## src/rtl/penal_control.sv

```systemverilog
// Penalty shoot-out controller: five regulation kicks per team with early
// termination, then sudden death in A/B pairs until the scores differ or both reach 15.
module penal_control (
   input  logic       clk,
   input  logic       rst,
   input  logic       start,
   input  logic       goal,
   input  logic       miss,
   output logic       turn,
   output logic [3:0] score_a,
   output logic [3:0] score_b,
   output logic [2:0] kicks_a,
   output logic [2:0] kicks_b,
   output logic       sudden,
   output logic       done,
   output logic [1:0] winner
);

   typedef enum logic [2:0] {IDLE, KICK_A, KICK_B, SD_A, SD_B, END} state_t;

   state_t     state;
   logic       start_q, goal_q, miss_q;
   logic       start_e, goal_e, miss_e, kick;
   logic [3:0] nsa, nsb;
   logic [2:0] nka, nkb, rem_a, rem_b;
   logic       a_lost, b_lost;

   assign start_e = start & ~start_q;
   assign goal_e  = goal  & ~goal_q;
   assign miss_e  = miss  & ~miss_q;
   assign kick    = goal_e ^ miss_e;

   // Post-kick counts, so the termination decision lands on the same edge.
   always_comb begin
      nsa = score_a;
      nsb = score_b;
      nka = kicks_a;
      nkb = kicks_b;
      if (state == KICK_A || state == SD_A) begin
         if (goal_e && score_a != 4'd15) nsa = score_a + 4'd1;
         if (state == KICK_A)             nka = kicks_a + 3'd1;
      end else if (state == KICK_B || state == SD_B) begin
         if (goal_e && score_b != 4'd15) nsb = score_b + 4'd1;
         if (state == KICK_B)             nkb = kicks_b + 3'd1;
      end
      rem_a  = 3'd5 - nka;
      rem_b  = 3'd5 - nkb;
      a_lost = ({1'b0, nsa} + {2'b00, rem_a}) < {1'b0, nsb};
      b_lost = ({1'b0, nsb} + {2'b00, rem_b}) < {1'b0, nsa};
   end

   always_ff @(posedge clk or negedge rst) begin
      if (!rst) begin
         state   <= IDLE;
         // Treated as already high so a level held across reset release needs a low sample first.
         start_q <= 1'b1;
         goal_q  <= 1'b1;
         miss_q  <= 1'b1;
         turn    <= 1'b0;
         score_a <= '0;
         score_b <= '0;
         kicks_a <= '0;
         kicks_b <= '0;
         sudden  <= 1'b0;
         done    <= 1'b0;
         winner  <= '0;
      end else begin
         start_q <= start;
         goal_q  <= goal;
         miss_q  <= miss;
         case (state)
            IDLE, END: begin
               if (start_e) begin
                  state   <= KICK_A;
                  turn    <= 1'b0;
                  score_a <= '0;
                  score_b <= '0;
                  kicks_a <= '0;
                  kicks_b <= '0;
                  sudden  <= 1'b0;
                  done    <= 1'b0;
                  winner  <= '0;
               end
            end
            KICK_A, KICK_B: begin
               if (kick) begin
                  score_a <= nsa;
                  score_b <= nsb;
                  kicks_a <= nka;
                  kicks_b <= nkb;
                  if (a_lost || b_lost) begin
                     state  <= END;
                     turn   <= 1'b0;
                     done   <= 1'b1;
                     winner <= a_lost ? 2'b10 : 2'b01;
                  end else if (state == KICK_B && nka == 3'd5 && nkb == 3'd5) begin
                     // Neither side lost with no kicks left, so the scores are level.
                     state  <= SD_A;
                     turn   <= 1'b0;
                     sudden <= 1'b1;
                  end else begin
                     state <= (state == KICK_A) ? KICK_B : KICK_A;
                     turn  <= (state == KICK_A);
                  end
               end
            end
            SD_A: begin
               if (kick) begin
                  score_a <= nsa;
                  state   <= SD_B;
                  turn    <= 1'b1;
               end
            end
            SD_B: begin
               if (kick) begin
                  score_b <= nsb;
                  turn    <= 1'b0;
                  if (nsa != nsb || nsa == 4'd15) begin
                     state  <= END;
                     sudden <= 1'b0;
                     done   <= 1'b1;
                     winner <= (nsa > nsb) ? 2'b01 : (nsb > nsa) ? 2'b10 : 2'b00;
                  end else begin
                     state <= SD_A;
                  end
               end
            end
            default: state <= IDLE;
         endcase
      end
   end

endmodule

```

## config.mk

```make
export PLATFORM = ihp-sg13g2
export DESIGN_NAME = penal_control
export DESIGN_NICKNAME = d
export VERILOG_FILES = /design/src/rtl/penal_control.sv
export SDC_FILE = /design/constraint.sdc
export NUM_CORES = 1
export LEC_CHECK = 0
export BUFFER_PORTS_ARGS = -buffer_cell sg13g2_buf_2
export CAP_MARGIN = 0
export CORE_AREA = 18 18 96 129
export CTS_CLUSTER_SIZE = 7
export DETAILED_ROUTE_END_ITERATION = 12
export DIE_AREA = 0 0 114 147
export PLACE_DENSITY_LB_ADDON = 0.25
export SLEW_MARGIN = 20
export SYNTH_ARGS = -nofsm -noshare
export SYNTH_HDL_FRONTEND = slang
export SYNTH_SLANG_ARGS = --single-unit
```

## constraint.sdc

```tcl
create_clock -name clk -period 3.03 [get_ports clk]
set_clock_uncertainty 0.2 [all_clocks]
set_input_delay 0 -clock clk [delete_from_list [all_inputs] [get_ports clk]]
set_output_delay 0 -clock clk [all_outputs]
set_load 0.01 [all_outputs]
```

==> summary.md, run 1 <==
| Metric | Value |
|---|---|
| Status | `complete, no violations` |
| Logic pwr share | `55.2%` |
| Share of layout cells above drive strength 1 | `9.24%` |
| CTS Buf Count | `5` |
| Number of port buffers | `23` |
| Vias in the first global route | `2,252` |
| HP Class | `in -> reg` |
| CTS max path bufs | `2` |
| CP endpoint | `done` |
| N_taps | `0` |
| Register share of total power | `36.3%` |
| Antenna cells | `0` |
| Library cells used by synthesis | `32` |
| Synth-to-layout area growth | `8.14%` |
| Switch share | `43.2%` |
| DRT Pass-1 Iters | `4` |
| CTS root buf | `buf_4` |
| Initial antenna violation count | `0` |
| Post-synth net total | `337` |
| Worst Path Required | `2.89 ns` |
| Final HPWL DP | `6830 microns` |
| RR Endpoint | `done` |
| Final WL | `8600 microns` |
| Hold Path Depth | `3` |
| Max-Slew Margin vs Limit | `80.5%` |
| Worst Setup End Kind | `flip-flop` |
| Worst skew pair latency | `0.20 ns` |
| # clock sinks | `25` |
| Internal | `0.00100 W` |
| CP Max Fanout | `8` |
| Drt drc | `0` |
| H-Tree Depth | `2` |
| WP data arrival | `2.57 ns` |
| Starting Density | `48.4%` |
| Tot Pwr | `0.00177 W` |
| Final Hold Viols | `0` |
| Max-slew violation count | `0` |
| Worst slew pin tran | `0.489 ns` |
| Max-fanout violation count | `0` |
| Die outline width | `114 microns` |
| Fin crit period | `2.72 ns` |
| Setup crit start | `state[0]` |
| Die height | `147 microns` |
| Worst Reg2Reg Path Length in Cells | `12` |
| Vias per std cell | `6.62` |
| Sum of negative setup slack | `0 ns` |
| Routed wire per std cell | `23.4 microns` |
| CTS tree | `done` |
| Initial DRC Count | `259` |
| Metal4 WL | `601 microns` |
| Rows | `29` |
| Period utilization | `89.7%` |
| GRT Resource Usage Total | `7.45%` |
| Metal2 wire length | `4740 microns` |
| Cts repair resizes | `0` |
| Wire length on Metal3 | `3260 microns` |
| DR vias | `2,437` |
| # IOs | `24` |
| Post-route ant nets | `0` |
| Core area | `8520 sq um` |
| Post-Synthesis Cells | `332` |
| Avg Cell Area, Syn | `12.4 sq um` |
| Fmax | `368 MHz` |
| Syn Std Cell Area | `4130 sq um` |
| Proportion of synthesized chip area in sequential cells | `29.7%` |
| Synth warn | `1` |
| Leakage power | `264 nW` |
| Synth area leader | `dfrbpq_1` |
| Final setup viols | `0` |
| Max incr delay on CP | `0.29 ns` |
| Top cell type's share of synthesized area | `29.7%` |
| Reg2Reg Setup Slack | `0.31 ns` |
| Power Dens Cells | `397 nW/um^2` |
| Final nets | `372` |
| Peak supply drop | `6.62 mV` |
| Largest net degree at the start of global routing | `9` |
| Critical path, cell by cell | `buf_1 -> nand3b_1 -> or4_1 -> o21ai_1 -> xnor2_1 -> mux2_1 -> nor3_2 -> a221oi_1 -> a21o_1 -> a21oi_2 -> a21o_2 -> a22oi_1` |
| Prevailing post-synth register cell | `dfrbpq_1` |
| #FFs+latches synth | `25` |
| RSZ-0062 raised after global routing | `no` |
| CTS clk-pin slew, worst paths | `0.05 ns` |
| Total gr overflow | `0` |
| Worst Path Class, Setup | `reg -> reg` |
| Area of the die | `16,800 sq um` |
| Filler cell count | `540` |
| Worst path slowest cell | `or4_1` |
| Max-Cap Viols | `0` |
| Post-CTS Setup Bufs | `0` |
| Net switching power | `0.000764 W` |
| Routability cong. | `0.479` |
| Startpoint types | `flip-flop` |
| Worst r2r src | `state[0]` |
| Clock power share | `8.5%` |
| Main area contributors after synthesis | `dfrbpq_1 (30%), o21ai_1 (8.4%), nor2_1 (7.9%)` |
| First-pass GRT wire length | `14,100 microns` |
power by group through the flow:
| stage | combinational, W | sequential [W] | clock, W |
|---|---|---|---|
| 2_1_floorplan | 0.000721 | 0.000647 | 0 |
| 3_3_place_gp | 0.000952 | 0.000646 | 0 |
| 3_5_place_dp | 0.000964 | 0.000650 | 0 |
| 4_1_cts | 0.000972 | 0.000642 | 0.000158 |
| 5_1_grt | 0.00110 | 0.000652 | 0.000171 |
| 6_report | 0.000976 | 0.000642 | 0.000151 |
metal layers:
| metal | share of wire [%] | vias to the layer above | global-route usage (%) |
|---|---|---|---|
| Metal3 | 38 | 77 | 9.92 |
| Metal2 | 55 | 1118 | 21.0 |
| Metal4 | 7.0 | 0 | 0 |
| Metal1 | - | 1242 | - |
| Metal5 | 0 | - | 0 |
stage by stage:
stage / hold slack (ns) / instances / area (sq um) / utilization [%] / worst slack [ns]
2_1_floorplan: -0.149 / 332 / 4130 / - / 0.819
3_3_place_gp: -0.0811 / 356 / 4310 / 50.5 / 0.453
3_5_place_dp: -0.0790 / 356 / 4310 / 50.5 / 0.334
4_1_cts: 0.0640 / 368 / 4460 / 52.3 / 0.324
5_1_grt: 0.0794 / 368 / 4460 / 52.3 / 0.0763
6_report: 0.0751 / 368 / 4460 / 52.3 / 0.311
layout make-up:
class	count	area [sq um]	area share (%)
Clock inverter	3	16.3	0.366
Sequential cell	25	1220	27.5
Inverter	22	120	2.68
Clock buffer	5	72.6	1.63
Multi-Input combinational cell	267	2620	58.6
Timing Repair Buffer	46	412	9.23
worst min path at each step:
stage	startpoint	endpoint	slack (ns)
CTS	miss	miss_q	0.06
global placement	miss	miss_q	-0.08
floorplan	goal	goal_q	-0.15
finish	miss	miss_q	0.08
global route	goal	goal_q	0.08
detailed placement	miss	miss_q	-0.08
sequential cells by signal, summed over array words and instances, names as in the netlist, 2 cells and up:
| signal | count |
|---|---|
| score_b | 4 |
| score_a | 4 |
| kicks_b | 3 |
| kicks_a | 3 |
| state | 3 |
| winner | 2 |
critical path, delay by kind of cell (launching register included):
kind | cells | cell delay [ns]
buffers and inverters | 1 | 0.15
muxes | 1 | 0.21
xor gates and xnor gates | 1 | 0.24
DFF | 1 | 0.23
and+or+nand+nor | 3 | 0.70
AOI/OAI and AO/OA | 6 | 0.83
kinds of logic after synthesis:
group | Yosys count | synth area share, %
simple gates | 145 | 29.6
compound gates | 97 | 24.5
buf+inv | 40 | 6.90
flops | 25 | 29.7
xor+xnor | 19 | 6.68
mux | 6 | 2.64
cell usage after synthesis (8+ instances only):
master and number:
nor2_1 45, nand2_1 40, o21ai_1 38, a21oi_1 27, dfrbpq_1 25, inv_1 22, nor3_1 17, xnor2_1 16
a221oi_1 13, buf_1 13, a21o_1 10, nand2b_1 8
placed cells by master (no fill, tap or decap):
| master | instances |
|---|---|
| a21o_1 | 10 |
| a21o_2 | 1 |
| a21oi_1 | 27 |
| a21oi_2 | 1 |
| a221oi_1 | 13 |
| a22oi_1 | 7 |
| and2_1 | 7 |
| and3_1 | 1 |
| buf_1 | 19 |
| buf_2 | 23 |
| buf_4 | 5 |
| dfrbpq_1 | 25 |
| dlygate4sd3_1 | 4 |
| inv_1 | 25 |
| mux2_1 | 6 |
| nand2_1 | 40 |
| nand2b_1 | 8 |
| nand3_1 | 5 |
| nand3b_1 | 2 |
| nand4_1 | 4 |
| nor2_1 | 45 |
| nor2b_1 | 7 |
| nor2b_2 | 1 |
| nor3_1 | 17 |
| nor3_2 | 2 |
| nor4_1 | 3 |
| nor4_2 | 1 |
| o21ai_1 | 38 |
| or2_1 | 1 |
| or4_1 | 1 |
| xnor2_1 | 16 |
| xor2_1 | 3 |
repair_timing:
item,CTS,global route
hold buffers,4,0
hold endpoints to repair,6,0
setup endpoints to repair,0,0
No activity file was read; power rests on OpenSTA's default activity.
==> inputs of run 2 (changes only) <==
--- a/config.mk
+++ b/config.mk
@@ -7,11 +7,11 @@
 export LEC_CHECK = 0
 export BUFFER_PORTS_ARGS = -buffer_cell sg13g2_buf_2
 export CAP_MARGIN = 0
-export CORE_AREA = 18 18 96 129
+export CORE_AREA = 18 18 130 178
 export CTS_CLUSTER_SIZE = 7
 export DETAILED_ROUTE_END_ITERATION = 12
-export DIE_AREA = 0 0 114 147
-export PLACE_DENSITY_LB_ADDON = 0.25
+export DIE_AREA = 0 0 148 196
+export PLACE_DENSITY = 0.4
 export SLEW_MARGIN = 20
 export SYNTH_ARGS = -nofsm -noshare
 export SYNTH_HDL_FRONTEND = slang
==> constraint.sdc (replaced) <==
create_clock -name clk -period 3 [get_ports clk]
set_clock_uncertainty 0.2 [all_clocks]
set_input_delay 0 -clock clk [delete_from_list [all_inputs] [get_ports clk]]
set_output_delay 0 -clock clk [all_outputs]
set_load 0.01 [all_outputs]
==> run 2 against run 1 <==
Compared with the run above:
- non-clock buffer count grew 4
- worst setup slack lost 0.031 ns
- sequential cell count is the same
- count of clock-buffer cells in the layout is the same
==> summary.md, run 2 (same netlist as run 1, synthesis figures left out) <==
| Metric | Value |
|---|---|
| Fin crit period | `2.72 ns (about the same)` |
| Filler cell count | `1,295 (was 540)` |
| Total gr overflow | `0 (unchanged)` |
| Worst hold slack | `0.0865 ns (was 0.0751 ns)` |
| Die height | `196 microns (was 147 microns)` |
| Critical path, cell by cell | `buf_1 -> nor2b_1 -> nand2_1 -> a21o_1 -> a21o_1 -> a221oi_1 -> mux2_1 -> a221oi_1 -> a21o_1 -> a21oi_2 -> a21o_2 -> a21oi_1 (was buf_1 -> nand3b_1 -> or4_1 -> o21ai_1 -> xnor2_1 -> mux2_1 -> nor3_2 -> a221oi_1 -> a21o_1 -> a21oi_2 -> a21o_2 -> a22oi_1)` |
| Logic pwr share | `53.5% (was 55.2%)` |
| First-pass GRT wire length | `16,200 microns (was 14,100 microns)` |
| Initial DRC Count | `206 (was 259)` |
| Routed wire per std cell | `28.0 microns (was 23.4 microns)` |
| Metal4 GRT Util | `0% (unchanged)` |
| Initial antenna violation count | `0 (unchanged)` |
| Routability cong. | `0.464 (was 0.479)` |
| Max-slew violation count | `0 (unchanged)` |
| Peak supply drop | `2.25 mV (was 6.62 mV)` |
| Global route hottest layer | `Metal2 (unchanged)` |
| # IOs | `24 (unchanged)` |
| Tot Pwr | `0.00190 W (was 0.00177 W)` |
| WP data arrival | `2.54 ns (was 2.57 ns)` |
| Most frequent cells in the layout | `nor2_1 (45), nand2_1 (40), o21ai_1 (38), a21oi_1 (27) (unchanged)` |
| Max-Slew Margin vs Limit | `83.2% (was 80.5%)` |
| RSZ-0062 raised after global routing | `no (unchanged)` |
| Final WL | `10,400 microns (was 8600 microns)` |
| Final Hold Viols | `0 (unchanged)` |
| DRT Pass-1 Iters | `4 (unchanged)` |
| Net switching power | `0.000814 W (was 0.000764 W)` |
| Startpoint types | `flip-flop (unchanged)` |
| Leakage power | `825 nW (was 264 nW)` |
| Register share of total power | `34.7% (was 36.3%)` |
| CTS Buf Count | `5 (unchanged)` |
| Vias in the first global route | `2,392 (was 2,252)` |
| Status | `complete, no violations (unchanged)` |
| Fmax | `368 MHz (about the same)` |
| Worst skew pair latency | `0.15 ns (was 0.20 ns)` |
| Switch share | `42.9% (was 43.2%)` |
| DR vias | `2,462 (was 2,437)` |
| Area of the die | `29,000 sq um (was 16,800 sq um)` |
| Crit path top cell by count | `a21o_1` |
| Metal3 GRT Util | `6.54% (was 9.92%)` |
| GRT Resource Usage Total | `5.08% (was 7.45%)` |
| Rows | `42 (was 29)` |
| Final HPWL DP | `8590 microns (was 6830 microns)` |
| Largest net degree at the start of global routing | `9 (unchanged)` |
| Period utilization | `90.7% (was 89.7%)` |
| Final setup viols | `0 (unchanged)` |
| CTS max path bufs | `2 (unchanged)` |
| Worst slack, placed | `0.306 ns (was 0.334 ns)` |
| Cell family with most CP delay | `compound AO/OA/AOI/OAI gates (unchanged)` |
| Max incr delay on CP | `0.30 ns (was 0.29 ns)` |
| Worst Path Required | `2.82 ns (was 2.89 ns)` |
| Worst Setup End Kind | `flip-flop (unchanged)` |
| Max-Cap Viols | `0 (unchanged)` |
| CP Max Fanout | `8 (unchanged)` |
| Post-route ant nets | `0 (unchanged)` |
| Starting Density | `23.3% (was 48.4%)` |
| Share of layout cells above drive strength 1 | `9.14% (was 9.24%)` |
| Final nets | `376 (was 372)` |
| Metal2 Usage GRT | `14.7% (was 21.0%)` |
| HP Class | `reg -> reg (was in -> reg)` |
| Clock power share | `11.7% (was 8.5%)` |
| Most common cell after layout, fill and taps aside | `nor2_1 (unchanged)` |
| Worst slew pin tran | `0.420 ns (was 0.489 ns)` |
| Die outline width | `148 microns (was 114 microns)` |
| Internal | `0.00108 W (was 0.00100 W)` |
| H-Tree Depth | `2 (unchanged)` |
| Core area | `17,700 sq um (was 8520 sq um)` |
| Buffer and inverter count on the worst path | `1 (unchanged)` |
| Worst Path Class, Setup | `reg -> reg (unchanged)` |
| N_taps | `0 (unchanged)` |
| Number of port buffers | `23 (unchanged)` |
| Vias per std cell | `6.62 (about the same)` |
| CTS root buf | `buf_8 (was buf_4)` |
| CTS clk-pin slew, worst paths | `0.03 ns (was 0.05 ns)` |
| Synth-to-layout area growth | `9.94% (was 8.14%)` |
| CTS tree | `done (unchanged)` |
| Worst path slowest cell | `a221oi_1 (was or4_1)` |
| Setup ws final | `0.280 ns (was 0.311 ns)` |
| Drt drc | `0 (unchanged)` |
| Sum of negative setup slack | `0 ns (unchanged)` |
| Antenna cells | `0 (unchanged)` |
| Post-CTS Setup Bufs | `0 (unchanged)` |
| Largest registers | `score_a (4), score_b (4) (unchanged)` |
| Max-fanout violation count | `0 (unchanged)` |
| Power Dens Cells | `418 nW/um^2 (was 397 nW/um^2)` |
| # clock sinks | `25 (unchanged)` |
==> run 2: cell count changes in the layout (fill, tap and decap cells not counted), sizes merged <==
cell,before,now
buf,47,51
==> run 2: power by group through the flow <==
stage | Combinational (W) | Sequential (W) | Clock [W]
2_1_floorplan | 0.000728 | 0.000654 | 0
3_3_place_gp | 0.00102 | 0.000663 | 0
3_5_place_dp | 0.00102 | 0.000666 | 0
4_1_cts | 0.00102 | 0.000661 | 0.000232
5_1_grt | 0.00115 | 0.000672 | 0.000246
6_report | 0.00102 | 0.000659 | 0.000223
==> run 2: routing by layer <==
layer	wire, microns	up-vias	part of all wire (%)
Metal1	-	1256	-
Metal2	6090	1139	58
Metal3	3730	67	36
Metal4	604	0	5.8
Metal5	0	-	0
==> run 2: through the flow <==
step                instances  instance area, sq um  utilization, %
floorplan                 332                  4130               -
global placement          360                  4340            24.5
detailed placement        360                  4340            24.5
CTS                       372                  4540            25.7
global route              372                  4540            25.7
finish                    372                  4540            25.7
==> run 2: worst paths after layout <==
kind / slack, ns / end / from / cells after the start
setup / recovery: 0.28 / winner[0] / state[0] / 12
hold / removal: 0.09 / done / done / 2
setup reg to reg: 0.28 / winner[0] / state[0] / 12
hold reg to reg: 0.09 / done / done / 2
max in group asynchronous: 1.83 / score_b[2] / rst / 4
min in group asynchronous: 0.24 / state[1] / rst / 2
==> run 2: repair_timing <==
action                                 4_1_cts  5_1_grt
hold buffers                                 4        0
endpoints found under the hold margin        8        0
gates resized for setup                      0        0
==> run 2: worst min-delay path: cells and delay by family, from the launching register on <==
kind	cells	cell delay, ns
compound gates	1	0.04
buf+inv	1	0.04
flops	1	0.17
==> run 2: area by class of cell <==
cell class	count	area [sq um]	share of cell area, %
clock buffer	5	118	2.60
clock inverter	3	16.3	0.360
inverter	22	120	2.64
multi-input combinational	267	2620	57.7
sequential	25	1220	27.0
timing repair buffer	50	441	9.72
==> inputs of run 3 (changes only) <==
==> config.mk (replaced) <==
export PLATFORM = ihp-sg13g2
export DESIGN_NAME = penal_control
export DESIGN_NICKNAME = d
export VERILOG_FILES = /design/src/rtl/penal_control.sv
export SDC_FILE = /design/constraint.sdc
export NUM_CORES = 1
export LEC_CHECK = 0
export CAP_MARGIN = 0
export CORE_AREA = 18 18 151 154
export CTS_CLUSTER_SIZE = 7
export DETAILED_ROUTE_END_ITERATION = 12
export DIE_AREA = 0 0 169 172
export DONT_BUFFER_PORTS = 1
export PLACE_DENSITY = 0.38
export SLEW_MARGIN = 20
export SYNTH_ARGS = -nofsm -noshare
export SYNTH_HDL_FRONTEND = slang
export SYNTH_SLANG_ARGS = --single-unit
==> run 3 against run 2 <==
Compared with the run above:
- combinational power decreased by 8%
- sequential power increased by 2%
- worst hold slack got worse by 0.085 ns
- maximum frequency decreased by 0.33%
- power decreased by 6.8%
- sequential cell count unchanged
- wire length decreased by 3.9%
- clock power decreased by 30%
- count of clock-buffer cells in the layout unchanged
- via count decreased by 6.9%
- die area increased by 0.21%
- critical path depth decreased by 1
==> summary.md, run 3 (same netlist as run 1, synthesis figures left out) <==
| Metric | Value |
|---|---|
| Period utilization | `91.0% (was 90.7%)` |
| Die outline width | `169 microns (was 148 microns)` |
| CP Max Fanout | `7 (was 8)` |
| Setup ws final | `0.271 ns (was 0.280 ns)` |
| Rows | `35 (was 42)` |
| Max-Slew Margin vs Limit | `83.6% (was 83.2%)` |
| Core area | `17,500 sq um (was 17,700 sq um)` |
| Max-fanout violation count | `0 (unchanged)` |
| Initial antenna violation count | `0 (unchanged)` |
| Final nets | `355 (was 376)` |
| Fin crit period | `2.73 ns (was 2.72 ns)` |
| DR vias | `2,293 (was 2,462)` |
| Max-slew violation count | `0 (unchanged)` |
| Leakage power | `828 nW (was 825 nW)` |
| H-Tree Depth | `2 (unchanged)` |
| DRT Pass-1 Iters | `4 (unchanged)` |
| CTS tree | `done (unchanged)` |
| First-pass GRT wire length | `15,700 microns (was 16,200 microns)` |
| WP data arrival | `2.60 ns (was 2.54 ns)` |
| Routed wire per std cell | `28.5 microns (was 28.0 microns)` |
| Multi-input gate area | `2620 sq um (unchanged)` |
| Final Hold Viols | `0 (unchanged)` |
| Antenna cells | `0 (unchanged)` |
| Most common cell after layout, fill and taps aside | `nor2_1 (unchanged)` |
| Largest net degree at the start of global routing | `26 (was 9)` |
| Share of layout cells above drive strength 1 | `3.13% (was 9.14%)` |
| Most frequent cells in the layout | `nor2_1 (45), nand2_1 (40), o21ai_1 (38), a21oi_1 (27) (unchanged)` |
| Total gr overflow | `0 (unchanged)` |
| CTS Buf Count | `5 (unchanged)` |
| Startpoint types | `flip-flop (unchanged)` |
| Largest registers | `score_a (4), score_b (4) (unchanged)` |
| GRT Resource Usage Total | `4.81% (was 5.08%)` |
| # IOs | `24 (unchanged)` |
| Fmax | `366 MHz (was 368 MHz)` |
| Initial DRC Count | `122 (was 206)` |
| Post-route ant nets | `0 (unchanged)` |
| Starting Density | `23.5% (was 23.3%)` |
| Power Dens Cells | `410 nW/um^2 (was 418 nW/um^2)` |
| Vias in the first global route | `2,353 (was 2,392)` |
| Worst skew pair latency | `0.21 ns (was 0.15 ns)` |
| Synth-to-layout area growth | `4.57% (was 9.94%)` |
| RSZ-0062 raised after global routing | `no (unchanged)` |
| CTS root buf | `buf_4 (was buf_8)` |
| Drt drc | `0 (unchanged)` |
| Vias per std cell | `6.53 (was 6.62)` |
| Worst Path Class, Setup | `reg -> reg (unchanged)` |
| Final HPWL DP | `7780 microns (was 8590 microns)` |
| Routability cong. | `0.467 (was 0.464)` |
| Die height | `172 microns (was 196 microns)` |
| CTS max path bufs | `2 (unchanged)` |
| Status | `complete, no violations (unchanged)` |
| Final setup viols | `0 (unchanged)` |
| Worst slew pin tran | `0.410 ns (was 0.420 ns)` |
| Sum of negative setup slack | `0 ns (unchanged)` |
| Filler cell count | `1,274 (was 1,295)` |
| Worst Setup End Kind | `flip-flop (unchanged)` |
| Worst slack, placed | `0.280 ns (was 0.306 ns)` |
| HP Class | `in -> reg (was reg -> reg)` |
| Number of port buffers | `0 (was 23)` |
| Worst Path Required | `2.87 ns (was 2.82 ns)` |
| N_taps | `0 (unchanged)` |
| # clock sinks | `25 (unchanged)` |
| Peak supply drop | `13.9 mV (was 2.25 mV)` |
| Post-CTS Setup Bufs | `0 (unchanged)` |
| CTS clk-pin slew, worst paths | `0.06 ns (was 0.03 ns)` |
| Final WL | `10,000 microns (was 10,400 microns)` |
| Register area | `1220 sq um (unchanged)` |
| Area of the die | `29,100 sq um (was 29,000 sq um)` |
| Max-Cap Viols | `0 (unchanged)` |
-- run 3: cell count changes in the layout (fill, tap and decap cells not counted), sizes merged --
cell and delta:
buf -23, dlygate4sd3 +2
-- run 3: metrics by stage --
step | area [sq um] | hold WS, ns | total power (W) | utilization (%) | std cells
after global placement | 4090 | -0.147 | 0.00163 | 23.3 | 332
after global routing | 4310 | 0.00928 | 0.00194 | 24.6 | 351
final | 4310 | 0.00158 | 0.00177 | 24.6 | 351
after floorplan | 4130 | -0.149 | 0.00138 | - | 332
after detailed placement | 4090 | -0.146 | 0.00162 | 23.3 | 332
after CTS | 4280 | 0.00248 | 0.00179 | 24.4 | 346
-- run 3: where the power goes --
part           internal, W  switching (W)  total, W
sequential        0.000587      0.0000830  0.000670
clock            0.0000651      0.0000902  0.000156
combinational     0.000332       0.000611  0.000943
-- run 3: path summary, 6_finish.rpt --
path / slack, ns / from / end / cells past startpoint
min in group asynchronous: 0.38 / rst / score_a[2] / 3
setup / recovery: 0.27 / state[0] / done / 11
max in group asynchronous: 2.07 / rst / score_a[0] / 3
setup reg to reg: 0.27 / state[0] / done / 11
hold / removal: 0.002 / miss / turn / 5
hold reg to reg: 0.13 / sudden / sudden / 2
-- run 3: layer usage --
| layer | wire length, microns | vias to the layer above | global-route usage, % |
|---|---|---|---|
| Metal1 | - | 1211 | - |
| Metal4 | 71 | 0 | 0 |
| Metal5 | 0 | - | 0 |
| Metal2 | 4860 | 1060 | 10.8 |
| Metal3 | 5080 | 22 | 8.70 |
-- run 3: cell type report --
cell class / count / share of cell area (%)
clock buffers: 5 / 1.68
clock inverters: 3 / 0.378
inverters: 22 / 2.78
multi-input cells: 267 / 60.6
flip-flops and latches: 25 / 28.4
repair buffers: 29 / 6.14
-- run 3: critical path, cell delays in order, from the launching register on --
cell and delay [ns]:
dfrbpq_1 0.25, nor2b_1 0.27, buf_1 0.18, and3_1 0.24
a221oi_1 0.12, a221oi_1 0.33, mux2_1 0.24, a221oi_1 0.19
a21o_1 0.18, a21oi_2 0.14, a21o_2 0.17, a22oi_1 0.08
-- run 3: repair_timing --
item                      in CTS  in global routing
hold buffers                   6                  0
hold endpoints to repair      32                  0
resized for setup              0                  0
